Note: the PDK is modified. The flow below ran on IHP SG13G2 with a modified .lib file, in which the cells' delays, pin capacitances and power were randomly rescaled. The results are therefore not those of the original IHP SG13G2. The other PDK files (.lef, .gds, wire RC) are unchanged.

`config.mk`:
```
export PLATFORM = ihp-sg13g2
export DESIGN_NAME = hazard_ctrl
export DESIGN_NICKNAME = d
export VERILOG_FILES = /design/src/rtl/hazard_ctrl.sv
export SDC_FILE = /design/constraint.sdc
export NUM_CORES = 1
export LEC_CHECK = 0
export ABC_AREA = 1
export BUFFER_PORTS_ARGS = -buffer_cell sg13g2_buf_2
export CELL_PAD_IN_SITES_DETAIL_PLACEMENT = 1
export CELL_PAD_IN_SITES_GLOBAL_PLACEMENT = 1
export CORE_MARGIN = 30
export CORE_UTILIZATION = 41
export DETAILED_ROUTE_END_ITERATION = 10
export LIB_FILES = /design/modified/sg13g2_stdcell_typ_1p20V_25C.lib
export PLACE_DENSITY = 0.84
export RECOVER_POWER = 50
export SLEW_MARGIN = 20
export SYNTH_ARGS = -nofsm -noshare
export SYNTH_HDL_FRONTEND = slang
export SYNTH_SLANG_ARGS = --single-unit
```
`constraint.sdc`:
```
create_clock -name clk -period 2.3 [get_ports clk]
set_input_delay 0.345 -clock clk [delete_from_list [all_inputs] [get_ports clk]]
set_output_delay 0.345 -clock clk [all_outputs]
set_load 0.05 [all_outputs]
```
`src/rtl/hazard_ctrl.sv`:
```
// hazard_ctrl: hazard controller for the 5-stage pipeline.
// Resolves load-use and branch-operand stalls, taken-branch/jump flushes,
// and the multi-cycle multiply that occupies EX. It also counts stall and
// flush cycles in saturating counters.
// Ports:
//   clk, rst_n                    clock, asynchronous active-low reset
//   id_rs, id_rt, id_uses_rt      source operands of the ID instruction
//   id_is_branch, branch_taken    branch in ID and its comparator result
//   id_is_mul, jump               multiply / jump in ID
//   ex_mem_read, ex_reg_write,
//   ex_rd                         EX producer information
//   mem_mem_read, mem_rd          MEM load producer information
//   pc_hold, ifid_hold, ifid_flush,
//   idex_flush, idex_hold,
//   exmem_flush                   pipeline controls (combinational)
//   mul_busy                      multiply occupying EX (combinational)
//   stall_cnt, flush_cnt          saturating performance counters (registered)
module hazard_ctrl #(
  parameter int unsigned MUL_LAT = 4
) (
  input  logic        clk,
  input  logic        rst_n,
  input  logic [4:0]  id_rs,
  input  logic [4:0]  id_rt,
  input  logic        id_uses_rt,
  input  logic        id_is_branch,
  input  logic        id_is_mul,
  input  logic        branch_taken,
  input  logic        jump,
  input  logic        ex_mem_read,
  input  logic        ex_reg_write,
  input  logic [4:0]  ex_rd,
  input  logic        mem_mem_read,
  input  logic [4:0]  mem_rd,
  output logic        pc_hold,
  output logic        ifid_hold,
  output logic        ifid_flush,
  output logic        idex_flush,
  output logic        idex_hold,
  output logic        exmem_flush,
  output logic        mul_busy,
  output logic [15:0] stall_cnt,
  output logic [15:0] flush_cnt
);

  localparam int unsigned CNT_W  = 16;
  localparam int unsigned MCNT_W = 4;
  localparam int unsigned REG_W  = 5;

  typedef enum logic {
    RUN      = 1'b0,
    MUL_WAIT = 1'b1
  } state_e;

  state_e             state_q, state_d;
  logic [MCNT_W-1:0]  mcnt_q, mcnt_d;
  logic [CNT_W-1:0]   stall_cnt_q, flush_cnt_q;

  logic match_ex, match_mem, load_use, br_data, stall;

  // Register 0 never carries a dependency.
  assign match_ex  = (ex_rd != REG_W'(0)) &&
                     ((ex_rd == id_rs) || (id_uses_rt && (ex_rd == id_rt)));
  assign match_mem = (mem_rd != REG_W'(0)) &&
                     ((mem_rd == id_rs) || (id_uses_rt && (mem_rd == id_rt)));

  assign load_use = ex_mem_read && match_ex;
  assign br_data  = id_is_branch &&
                    ((ex_reg_write && match_ex) || (mem_mem_read && match_mem));
  assign stall    = load_use || br_data;

  // State register and multiply countdown.
  always_ff @(posedge clk or negedge rst_n) begin
    if (!rst_n) begin
      state_q <= RUN;
      mcnt_q  <= MCNT_W'(0);
    end else begin
      state_q <= state_d;
      mcnt_q  <= mcnt_d;
    end
  end

  // Next state and pipeline controls; MUL_WAIT outranks stall outranks flush.
  always_comb begin
    state_d     = state_q;
    mcnt_d      = mcnt_q;
    pc_hold     = 1'b0;
    ifid_hold   = 1'b0;
    ifid_flush  = 1'b0;
    idex_flush  = 1'b0;
    idex_hold   = 1'b0;
    exmem_flush = 1'b0;
    mul_busy    = 1'b0;

    case (state_q)
      RUN: begin
        if (stall) begin
          pc_hold    = 1'b1;
          ifid_hold  = 1'b1;
          idex_flush = 1'b1;
        end else begin
          ifid_flush = jump || (id_is_branch && branch_taken);
          if (id_is_mul) begin
            state_d = MUL_WAIT;
            mcnt_d  = MCNT_W'(MUL_LAT - 1);
          end
        end
      end
      MUL_WAIT: begin
        pc_hold     = 1'b1;
        ifid_hold   = 1'b1;
        idex_hold   = 1'b1;
        exmem_flush = 1'b1;
        mul_busy    = 1'b1;
        mcnt_d      = mcnt_q - MCNT_W'(1);
        if (mcnt_q == MCNT_W'(1)) begin
          state_d = RUN;
        end
      end
      default: begin
        state_d = RUN;
      end
    endcase

    // Controls are forced quiet for the whole reset window.
    if (!rst_n) begin
      pc_hold     = 1'b0;
      ifid_hold   = 1'b0;
      ifid_flush  = 1'b0;
      idex_flush  = 1'b0;
      idex_hold   = 1'b0;
      exmem_flush = 1'b0;
      mul_busy    = 1'b0;
    end
  end

  // Saturating stall/flush cycle counters.
  always_ff @(posedge clk or negedge rst_n) begin
    if (!rst_n) begin
      stall_cnt_q <= CNT_W'(0);
      flush_cnt_q <= CNT_W'(0);
    end else begin
      if (pc_hold && (stall_cnt_q != {CNT_W{1'b1}})) begin
        stall_cnt_q <= stall_cnt_q + CNT_W'(1);
      end
      if (ifid_flush && (flush_cnt_q != {CNT_W{1'b1}})) begin
        flush_cnt_q <= flush_cnt_q + CNT_W'(1);
      end
    end
  end

  assign stall_cnt = stall_cnt_q;
  assign flush_cnt = flush_cnt_q;

endmodule

```
`ihp-sg13g2_excerpts/config.mk`:
```
# Excerpt of ihp-sg13g2/config.mk
# The design's config.mk overrides what is set with ?=.
export DONT_USE_CELLS += \
sg13g2_lgcp_1 \
sg13g2_sighold \
sg13g2_slgcp_1 \
sg13g2_dfrbp_2
export CORE_MARGIN ?= 17.5
export PLACE_DENSITY ?= 0.65
export MIN_ROUTING_LAYER    ?= Metal2
export MAX_ROUTING_LAYER    ?= Metal5
```
`ihp-sg13g2_excerpts/tech.lef`:
```
# Excerpt of ihp-sg13g2/lef/sg13g2_tech.lef
LAYER Metal1
  TYPE ROUTING ;
  DIRECTION HORIZONTAL ;
  PITCH 0.42 ;
  WIDTH 0.16 ;
END Metal1
LAYER Metal2
  TYPE ROUTING ;
  DIRECTION VERTICAL ;
  PITCH 0.48 ;
  WIDTH 0.20 ;
END Metal2
LAYER Metal3
  TYPE ROUTING ;
  DIRECTION HORIZONTAL ;
  PITCH 0.42 ;
  WIDTH 0.20 ;
END Metal3
LAYER Metal4
  TYPE ROUTING ;
  DIRECTION VERTICAL ;
  PITCH 0.48 ;
  WIDTH 0.20 ;
END Metal4
LAYER Metal5
  TYPE ROUTING ;
  DIRECTION HORIZONTAL ;
  PITCH 0.42 ;
  WIDTH 0.20 ;
END Metal5
# Excerpt of ihp-sg13g2/lef/sg13g2_stdcell.lef
SITE CoreSite
  CLASS CORE ;
  SIZE 0.48 BY 3.78 ;
END CoreSite
```
`ihp-sg13g2_excerpts/setRC.tcl`:
```
# Excerpt of ihp-sg13g2/setRC.tcl
# Resistance in kohm and capacitance in pF, per um of wire. Final timing uses extracted values instead.
set_layer_rc -layer Metal2 -resistance 2.53519E-03 -capacitance 1.69121E-04
set_layer_rc -layer Metal3 -resistance 1.54329E-03 -capacitance 1.82832E-04
set_layer_rc -layer Metal4 -resistance 6.31424E-04 -capacitance 1.66454E-04
set_layer_rc -layer Metal5 -resistance 6.84051E-04 -capacitance 8.57431E-05
set_wire_rc -signal -resistance 2.07259E-03 -capacitance 1.73072E-04
set_wire_rc -clock -resistance 2.48603E-03 -capacitance 1.44812E-04
```
`ihp-sg13g2_excerpts/modified/cells.lib`:
```
/* modified .lib (not the original values) */
/* Excerpt of the modified library that the flow read. It holds, for a selection of cell families,
   the type with the most total area after synthesis. Some cells of the worst setup path after
   layout are included. Some of that path's arcs have their delay table, with only the index points
   near the path's slews and loads. Further tables are examples, with their first few index points
   only. Other cells, attributes and tables are omitted. */
/* /design/modified/sg13g2_stdcell_typ_1p20V_25C.lib (modified) */
library (sg13g2_stdcell_typ_1p20V_25C) {
  delay_model : table_lookup;
  capacitive_load_unit (1,pf);
  leakage_power_unit : "1pW";
  time_unit : "1ns";
  voltage_unit : "1V";
  input_threshold_pct_fall : 50;
  input_threshold_pct_rise : 50;
  nom_voltage : 1.2;
  output_threshold_pct_fall : 50;
  output_threshold_pct_rise : 50;
  slew_lower_threshold_pct_fall : 20;
  slew_lower_threshold_pct_rise : 20;
  slew_upper_threshold_pct_fall : 80;
  slew_upper_threshold_pct_rise : 80;
  power_lut_template (POWER_7x7ds1) {
    variable_1 : input_transition_time;
    variable_2 : total_output_net_capacitance;
  }
  lu_table_template (TIMING_DELAY_7x7ds1) {
    variable_1 : input_net_transition;
    variable_2 : total_output_net_capacitance;
  }
  power_lut_template (passive_POWER_7x1ds1) {
    variable_1 : input_transition_time;
  }
  cell (sg13g2_a21oi_1) {
    area : 9.072;
    cell_leakage_power : 131.649;
    pin (Y) {
      direction : "output";
      function : "!((A1*A2)+B1)";
      timing () {
        related_pin : "A1";
        timing_sense : negative_unate;
        timing_type : combinational;
        cell_rise (TIMING_DELAY_7x7ds1) {
          index_1 ("0.0186, 0.0966");
          index_2 ("0.001, 0.0234, 0.039");
          values ( \
            "0.0525394, 0.200147, 0.300984", \
            "0.0813655, 0.236501, 0.337813" \
          );
        }
      }
    }
    pin (A1) {
      direction : "input";
      capacitance : 0.00244128;
    }
    pin (A2) {
      direction : "input";
      capacitance : 0.00247009;
    }
    pin (B1) {
      direction : "input";
      capacitance : 0.00233141;
    }
  }
  cell (sg13g2_and3_1) {
    area : 12.7008;
    cell_leakage_power : 130.529;
    pin (X) {
      direction : "output";
      function : "(A*B*C)";
      timing () {
        related_pin : "A";
        timing_sense : positive_unate;
        timing_type : combinational;
        cell_rise (TIMING_DELAY_7x7ds1) {
          index_1 ("0.0186, 0.0966, 0.174");
          index_2 ("0.001, 0.0234, 0.039");
          values ( \
            "0.103385, 0.190334, 0.240892", \
            "0.139955, 0.227491, 0.278379", \
            "0.166576, 0.255877, 0.306791" \
          );
        }
      }
    }
    pin (A) {
      direction : "input";
      capacitance : 0.00202858;
    }
    pin (B) {
      direction : "input";
      capacitance : 0.00201153;
    }
    pin (C) {
      direction : "input";
      capacitance : 0.00201798;
    }
  }
  cell (sg13g2_buf_1) {
    area : 7.2576;
    cell_leakage_power : 95.9758;
    pin (X) {
      direction : "output";
      function : "A";
    }
    pin (A) {
      direction : "input";
      capacitance : 0.00235393;
    }
  }
  cell (sg13g2_buf_2) {
    area : 9.072;
    pin (X) {
      direction : "output";
      function : "A";
      timing () {
        related_pin : "A";
        timing_sense : positive_unate;
        timing_type : combinational;
        cell_fall (TIMING_DELAY_7x7ds1) {
          index_1 ("0.174, 0.3294");
          index_2 ("0.001, 0.0468, 0.078");
          values ( \
            "0.201162, 0.308606, 0.36733", \
            "0.257024, 0.372366, 0.430994" \
          );
        }
      }
    }
    pin (A) {
      direction : "input";
      capacitance : 0.00272403;
    }
  }
  cell (sg13g2_dfrbpq_1) {
    area : 48.9888;
    cell_leakage_power : 520.726;
    pin (Q) {
      direction : "output";
      function : "IQ";
    }
    pin (CLK) {
      direction : "input";
      capacitance : 0.00227114;
      internal_power () {
        rise_power (passive_POWER_7x1ds1) {
          index_1 ("0.0186, 0.0966");
          values ( \
            "0.00784323, 0.00756895" \
          );
        }
      }
    }
    pin (D) {
      direction : "input";
      capacitance : 0.00116409;
    }
    pin (RESET_B) {
      direction : "input";
      capacitance : 0.00417106;
    }
    ff (IQ,IQN) {
      clear : "RESET_B'";
      clocked_on : "CLK";
      next_state : "D";
    }
  }
  cell (sg13g2_dfrbpq_2) {
    area : 50.8032;
    pin (Q) {
      direction : "output";
      function : "IQ";
      timing () {
        related_pin : "CLK";
        timing_sense : non_unate;
        timing_type : rising_edge;
        cell_rise (TIMING_DELAY_7x7ds1) {
          index_1 ("0.0186, 0.0966");
          index_2 ("0.001, 0.0468");
          values ( \
            "0.219397, 0.313411", \
            "0.268587, 0.362588" \
          );
        }
      }
    }
    pin (CLK) {
      direction : "input";
      capacitance : 0.00227883;
    }
    pin (D) {
      direction : "input";
      capacitance : 0.00116709;
    }
    pin (RESET_B) {
      direction : "input";
      capacitance : 0.00420719;
    }
    ff (IQ,IQN) {
      clear : "RESET_B'";
      clocked_on : "CLK";
      next_state : "D";
    }
  }
  cell (sg13g2_inv_1) {
    area : 5.4432;
    cell_leakage_power : 43.4722;
    pin (Y) {
      direction : "output";
      function : "!(A)";
      timing () {
        related_pin : "A";
        timing_sense : negative_unate;
        timing_type : combinational;
        cell_rise (TIMING_DELAY_7x7ds1) {
          index_1 ("0.0186, 0.0966, 0.174");
          index_2 ("0.001, 0.0234, 0.039");
          values ( \
            "0.031464, 0.129892, 0.19605", \
            "0.0609451, 0.19489, 0.263683", \
            "0.0756727, 0.246376, 0.323193" \
          );
        }
      }
    }
    pin (A) {
      direction : "input";
      capacitance : 0.00217926;
    }
  }
  cell (sg13g2_nand2_2) {
    area : 10.8864;
    pin (Y) {
      direction : "output";
      function : "!(A*B)";
      timing () {
        related_pin : "A";
        timing_sense : negative_unate;
        timing_type : combinational;
        cell_fall (TIMING_DELAY_7x7ds1) {
          index_1 ("0.0186, 0.0966, 0.174");
          index_2 ("0.001, 0.0468");
          values ( \
            "0.033866, 0.156754", \
            "0.0593703, 0.20726", \
            "0.0737605, 0.251128" \
          );
        }
      }
    }
    pin (A) {
      direction : "input";
      capacitance : 0.00564754;
    }
    pin (B) {
      direction : "input";
      capacitance : 0.00577026;
    }
  }
  cell (sg13g2_nand3_1) {
    area : 9.072;
    cell_leakage_power : 121.187;
    pin (Y) {
      direction : "output";
      function : "!(A*B*C)";
      timing () {
        related_pin : "A";
        timing_sense : negative_unate;
        timing_type : combinational;
        cell_fall (TIMING_DELAY_7x7ds1) {
          index_1 ("0.0186, 0.0966, 0.174, 0.3294");
          index_2 ("0.001, 0.0234");
          values ( \
            "0.0535941, 0.219896", \
            "0.0846931, 0.264839", \
            "0.104473, 0.307841", \
            "0.131938, 0.379673" \
          );
        }
      }
      internal_power () {
        related_pin : "C";
        rise_power (POWER_7x7ds1) {
          index_1 ("0.0186, 0.0966");
          index_2 ("0.001, 0.0234, 0.039");
          values ( \
            "0.00202568, 0.00203595, 0.00200183", \
            "0.00184282, 0.00194405, 0.00193906" \
          );
        }
      }
    }
    pin (A) {
      direction : "input";
      capacitance : 0.00290857;
    }
    pin (B) {
      direction : "input";
      capacitance : 0.00303958;
    }
    pin (C) {
      direction : "input";
      capacitance : 0.00300896;
    }
  }
  cell (sg13g2_nand4_1) {
    area : 10.8864;
    pin (Y) {
      direction : "output";
      function : "!(A*B*C*D)";
      timing () {
        related_pin : "A";
        timing_sense : negative_unate;
        timing_type : combinational;
        cell_fall (TIMING_DELAY_7x7ds1) {
          index_1 ("0.0966, 0.174");
          index_2 ("0.001, 0.0234");
          values ( \
            "0.101606, 0.328791", \
            "0.124078, 0.369349" \
          );
        }
      }
    }
    pin (A) {
      direction : "input";
      capacitance : 0.00289974;
    }
    pin (B) {
      direction : "input";
      capacitance : 0.00304044;
    }
    pin (C) {
      direction : "input";
      capacitance : 0.00305936;
    }
    pin (D) {
      direction : "input";
      capacitance : 0.00302933;
    }
  }
  cell (sg13g2_nor2b_1) {
    area : 9.072;
    pin (Y) {
      direction : "output";
      function : "!(A+!B_N)";
      timing () {
        related_pin : "B_N";
        timing_sense : positive_unate;
        timing_type : combinational;
        cell_rise (TIMING_DELAY_7x7ds1) {
          index_1 ("0.0186, 0.0966");
          index_2 ("0.001, 0.0234");
          values ( \
            "0.0862687, 0.243839", \
            "0.126515, 0.284382" \
          );
        }
      }
    }
    pin (A) {
      direction : "input";
      capacitance : 0.00289425;
    }
    pin (B_N) {
      direction : "input";
      capacitance : 0.00224327;
    }
  }
  cell (sg13g2_nor3_2) {
    area : 16.3296;
    cell_leakage_power : 189.424;
    pin (Y) {
      direction : "output";
      function : "!(A+B+C)";
      timing () {
        related_pin : "C";
        timing_sense : negative_unate;
        timing_type : combinational;
        cell_rise (TIMING_DELAY_7x7ds1) {
          index_1 ("0.0186, 0.0966");
          index_2 ("0.001, 0.0468, 0.078");
          values ( \
            "0.0555575, 0.304231, 0.468911", \
            "0.0834329, 0.339407, 0.504947" \
          );
        }
      }
    }
    pin (A) {
      direction : "input";
      capacitance : 0.00570209;
    }
    pin (B) {
      direction : "input";
      capacitance : 0.00569428;
    }
    pin (C) {
      direction : "input";
      capacitance : 0.00551613;
    }
  }
  cell (sg13g2_o21ai_1) {
    area : 9.072;
    cell_leakage_power : 124.107;
    pin (Y) {
      direction : "output";
      function : "!((A1+A2)*B1)";
      timing () {
        related_pin : "A1";
        timing_sense : negative_unate;
        timing_type : combinational;
        cell_rise (TIMING_DELAY_7x7ds1) {
          index_1 ("0.0186, 0.0966");
          index_2 ("0.001, 0.0234");
          values ( \
            "0.062831, 0.210209", \
            "0.0896274, 0.24067" \
          );
        }
      }
    }
    pin (A1) {
      direction : "input";
      capacitance : 0.00350641;
    }
    pin (A2) {
      direction : "input";
      capacitance : 0.00347422;
    }
    pin (B1) {
      direction : "input";
      capacitance : 0.00333802;
    }
  }
  cell (sg13g2_xnor2_1) {
    area : 14.5152;
    cell_leakage_power : 138.285;
    pin (Y) {
      direction : "output";
      function : "!(A^B)";
      timing () {
        related_pin : "A";
        timing_sense : non_unate;
        timing_type : combinational;
        cell_rise (TIMING_DELAY_7x7ds1) {
          index_1 ("0.0186, 0.0966");
          index_2 ("0.001, 0.0234");
          values ( \
            "0.0908415, 0.311313", \
            "0.136836, 0.365034" \
          );
        }
      }
      internal_power () {
        related_pin : "B";
        rise_power (POWER_7x7ds1) {
          index_1 ("0.0186, 0.0966, 0.174");
          index_2 ("0.001, 0.0234, 0.039");
          values ( \
            "0.00612509, 0.00609963, 0.00596067", \
            "0.00586545, 0.00598684, 0.00595734", \
            "0.00586975, 0.00599758, 0.00595523" \
          );
        }
      }
    }
    pin (A) {
      direction : "input";
      capacitance : 0.00550935;
    }
    pin (B) {
      direction : "input";
      capacitance : 0.00498654;
    }
  }
}
```
# results with the modified .lib
# Cells and area after synthesis, for the excerpt's cell types
# synth_cell_usage
cell_type	count	total_area_um2
dfrbpq_1	37	1812.6
nand3_1	37	335.7
xnor2_1	23	333.8
o21ai_1	32	290.3
inv_1	38	206.8
a21oi_1	20	181.4
nor3_2	11	179.6
nand4_1	6	65.3
buf_1	5	36.3
buf_2	4	36.3
nor2b_1	4	36.3
and3_1	1	12.7
nand2_2	1	10.9
types not in the excerpt (12)	93	811.0
all cells	312	4349.0

# Worst setup path after layout, arc by arc
# With extracted wires. A load is pins plus wire; the timer also models wire resistance, so a delay can differ from the table's value at that load.
# layout_launch
path_kind	reg2reg
launch_clock_arrival_ns	0.4018
# layout_path_arcs
cell_type	arc	edge_in_out	wire_delay_in_ns	in_slew_ns	load_cap_pF	arc_delay_ns	out_arrival_ns
dfrbpq_2	CLK to Q	rise to rise	0.0000	0.0644	0.0282	0.3039	0.7057
nand2_2	A to Y	rise to fall	0.0002	0.0894	0.0141	0.0985	0.8043
nor3_2	C to Y	fall to rise	0.0001	0.0763	0.0153	0.1554	0.9598
nand4_1	A to Y	rise to fall	0.0002	0.1586	0.0179	0.3020	1.2621
nor3_2	A to Y	fall to rise	0.0001	0.2865	0.0074	0.1864	1.4486
nand3_1	A to Y	rise to fall	0.0000	0.1203	0.0098	0.1643	1.6130
nor3_2	B to Y	fall to rise	0.0001	0.1385	0.0146	0.1931	1.8061
nand3_1	C to Y	rise to fall	0.0002	0.1575	0.0147	0.2276	2.0339
buf_2	A to X	fall to fall	0.0001	0.1814	0.0202	0.2488	2.2828
nand2_1	A to Y	fall to rise	0.0003	0.0784	0.0046	0.0634	2.3466
nor2b_1	B_N to Y	rise to rise	0.0000	0.0490	0.0039	0.1222	2.4688
# layout_capture
t_arrival_ns	2.4688
required_ns	2.5411
slack_ns	0.0722

# results with the modified .lib
==> flow_summary.json <==
{
  "route.detailed.drc": 0,
  "dpl_cell_area_um2": 5147,
  "max_slew.worst_pin.slew_ns": 0.3899,
  "chipHeight_um": 163.0,
  "synth_top_flop_cell": "dfrbpq_1",
  "synth_cells": 312,
  "max_freq_ghz": 0.4489,
  "yosysMostFrequentCell": "nand2_1",
  "slew_violations": 0,
  "rows": 27,
  "ys_types": 25,
  "ys_top_cells_by_count": "nand2_1 (42), inv_1 (38), dfrbpq_1 (37), nand3_1 (37), o21ai_1 (32)",
  "clk_latency_ns": 0.41,
  "tap_cells": 0,
  "synth_area_per_cell_um2": 13.94,
  "antenna_found_initial": 0,
  "synth_fp_nets": 342,
  "area_growth_pct": 24.20,
  "clk_pin_slew_ns": 0.07,
  "gp_congestion": 0.5744,
  "hold_buffers": 0,
  "maxSlewHeadroom_pct": 84.45,
  "io_pins": 69,
  "wl_per_cell_um": 26.77,
  "drv_cap": 0,
  "clockBufferDepth": 2,
  "crit_slowest_cell": "dfrbpq_2",
  "dpl.hpwl_mm": 9.280,
  "routed_via_density": 5.745,
  "metal2_length_mm": 6.388,
  "rsz0062_at_grt": "true",
  "critical_path.max_stage_delay_ns": 0.30,
  "grt_pass1_wl_mm": 17.45,
  "dr.pass1.iters": 4,
  "start_util_pct": 41.48,
  "ys_ff_latch": 37,
  "yosysTopAreaCell": "dfrbpq_1",
  "path_cells": "nand2_2 -> nor3_2 -> nand4_1 -> nor3_2 -> nand3_1 -> nor3_2 -> nand3_1 -> buf_2 -> nand2_1 -> nor2b_1",
  "nNetsFinal": 457,
  "powerDensity_nw_per_um2": 305.8,
  "worstPathMaxFanout": 5,
  "wl_mm": 11.46,
  "grt_max_degree": 9,
  "place_inst": 404,
  "wl_metal4_um": 269,
  "drive_gt1_share_pct": 24.30,
  "worstSetupStartpointType": "register",
  "diodes": 0,
  "ys.warnings.count": 1,
  "routed-wl-metal3_mm": 4.797,
  "crit_top_cell": "nor3_2",
  "fp.dieW_um": 163.0,
  "clock_skew_ns": 0.007552,
  "cts_tree": "done",
  "finalPower_mw": 1.652,
  "ant_nets": 0,
  "portBuffers": 68,
  "design.core.area_um2": 10480,
  "status": "finished, final reports clean",
  "overflow": 0,
  "synth_area_leaders": "dfrbpq_1 (42%), nand3_1 (7.7%), xnor2_1 (7.7%)",
  "final_cell_count_no_fill": 428,
  "arrival_ns": 2.47,
  "fin_crit_ns": 2.228,
  "critical_path_class": "reg2reg",
  "clockRootBuffer": "buf_4",
  "finalSetupViolCount": 0,
  "cp-end-kind": "register",
  "grt_pass1_vias": 2580,
  "finalHoldViolCount": 0,
  "drv_fanout": 0,
  "final_cell_area_um2": 5401,
  "ir_worst_vdd_mv": 2.807,
  "cp.required_ns": 2.54,
  "ys_seq_area_share_pct": 41.68,
  "r2r_cells": 10,
  "dieArea_um2": 26570,
  "synth_area_um2": 4349,
  "fin_crit_sh_pct": 96.86,
  "htreeDepth": 3,
  "drt_iter0_markers": 135,
  "grt.total_usage_pct": 5.830,
  "fin_setup_tns_ns": 0,
  "cts_sinks": 37,
  "vias": 2459,
  "netlist.area_leader.share_pct": 41.68,
  "hold_class": "in2async",
  "numCtsBuffers": 9,
  "leakagePower_nw": 252.0
}
## per-stage QoR
| stage | utilization (%) | hold WS, ns | worst slack, ns |
|---|---|---|---|
| CTS | 50.55 | 0.2199 | 0.02939 |
| finish | 51.52 | 0.2422 | 0.07221 |
| detailed placement | 49.10 | 0.3745 | 0.01163 |
| global placement | 49.10 | 0.3671 | 0.08475 |
| global route | 51.52 | 0.2043 | -0.1098 |
| floorplan | - | 0.3392 | 0.01364 |
## metal layers
| layer | part of all wire, % | vias up | global-route usage (%) |
|---|---|---|---|
| Metal5 | 0.0087 | - | 0 |
| Metal4 | 2.3 | 2 | 0 |
| Metal2 | 56 | 1114 | 15.38 |
| Metal1 | - | 1293 | - |
| Metal3 | 42 | 50 | 8.693 |
## critical path: cells and delay by family, from the launching register on
kind          cells  cell delay, ns
simple gates      9            1.51
buf+inv           1            0.25
flops             1            0.30
## cell families after synthesis
family          synth area share (%)
compound gates                 11.64
buf+inv                        7.426
simple gates                   28.24
flops                          41.68
xor+xnor                       11.01
## report_power, final
group          total (mW)  switching (mW)  internal, mW
logic               0.587           0.426         0.161
registers           0.810          0.0773         0.733
clock network       0.254           0.137         0.117
## cells in the final DEF (no fill, tap or decap), types with 2 or more instances in the layout
master / instances
xnor2_1: 23
nor3_2: 11
buf_4: 10
o21ai_1: 32
buf_2: 69
buf_1: 47
inv_2: 3
dfrbpq_2: 7
inv_1: 37
nand2b_1: 4
a22oi_1: 2
nor2_1: 18
nor3_1: 9
nand3_1: 37
nor2b_1: 4
nand2_2: 2
dfrbpq_1: 30
nand2_1: 41
a21oi_1: 20
xor2_1: 10
nand4_1: 6
## path summary, 6_finish.rpt
path	startpoint	to	slack, ns
worst max-delay path	flush_cnt[1]	flush_cnt[0]	0.07
worst min-delay path	rst_n	mcnt_q[3]	0.24
worst max register to register	flush_cnt[1]	flush_cnt[0]	0.07
worst min register to register	mcnt_q[3]	mcnt_q[3]	0.40
max in group asynchronous	rst_n	flush_cnt[14]	1.12
min in group clk	id_is_mul	mcnt_q[2]	0.31
## repair_timing
action                                 4_1_cts  5_1_grt
endpoints found under the hold margin        0        0
setup buffers                                0       12
setup endpoints to repair                    0       31
resized for setup                            0       12
## registers in the layout (all words and copies together) (netlist names)
name / count
flush_cnt: 16
state_q: 1
mcnt_q: 4
stall_cnt: 16
## final cells by class
class | count | area, um2
clock buffer | 12 | 152.4
fill | 793 | 5082
sequential | 37 | 1825
timing repair buffer | 115 | 983.4
inverter | 40 | 223.2
multi-input combinational | 224 | 2217
(Power assumes the default switching activity.)
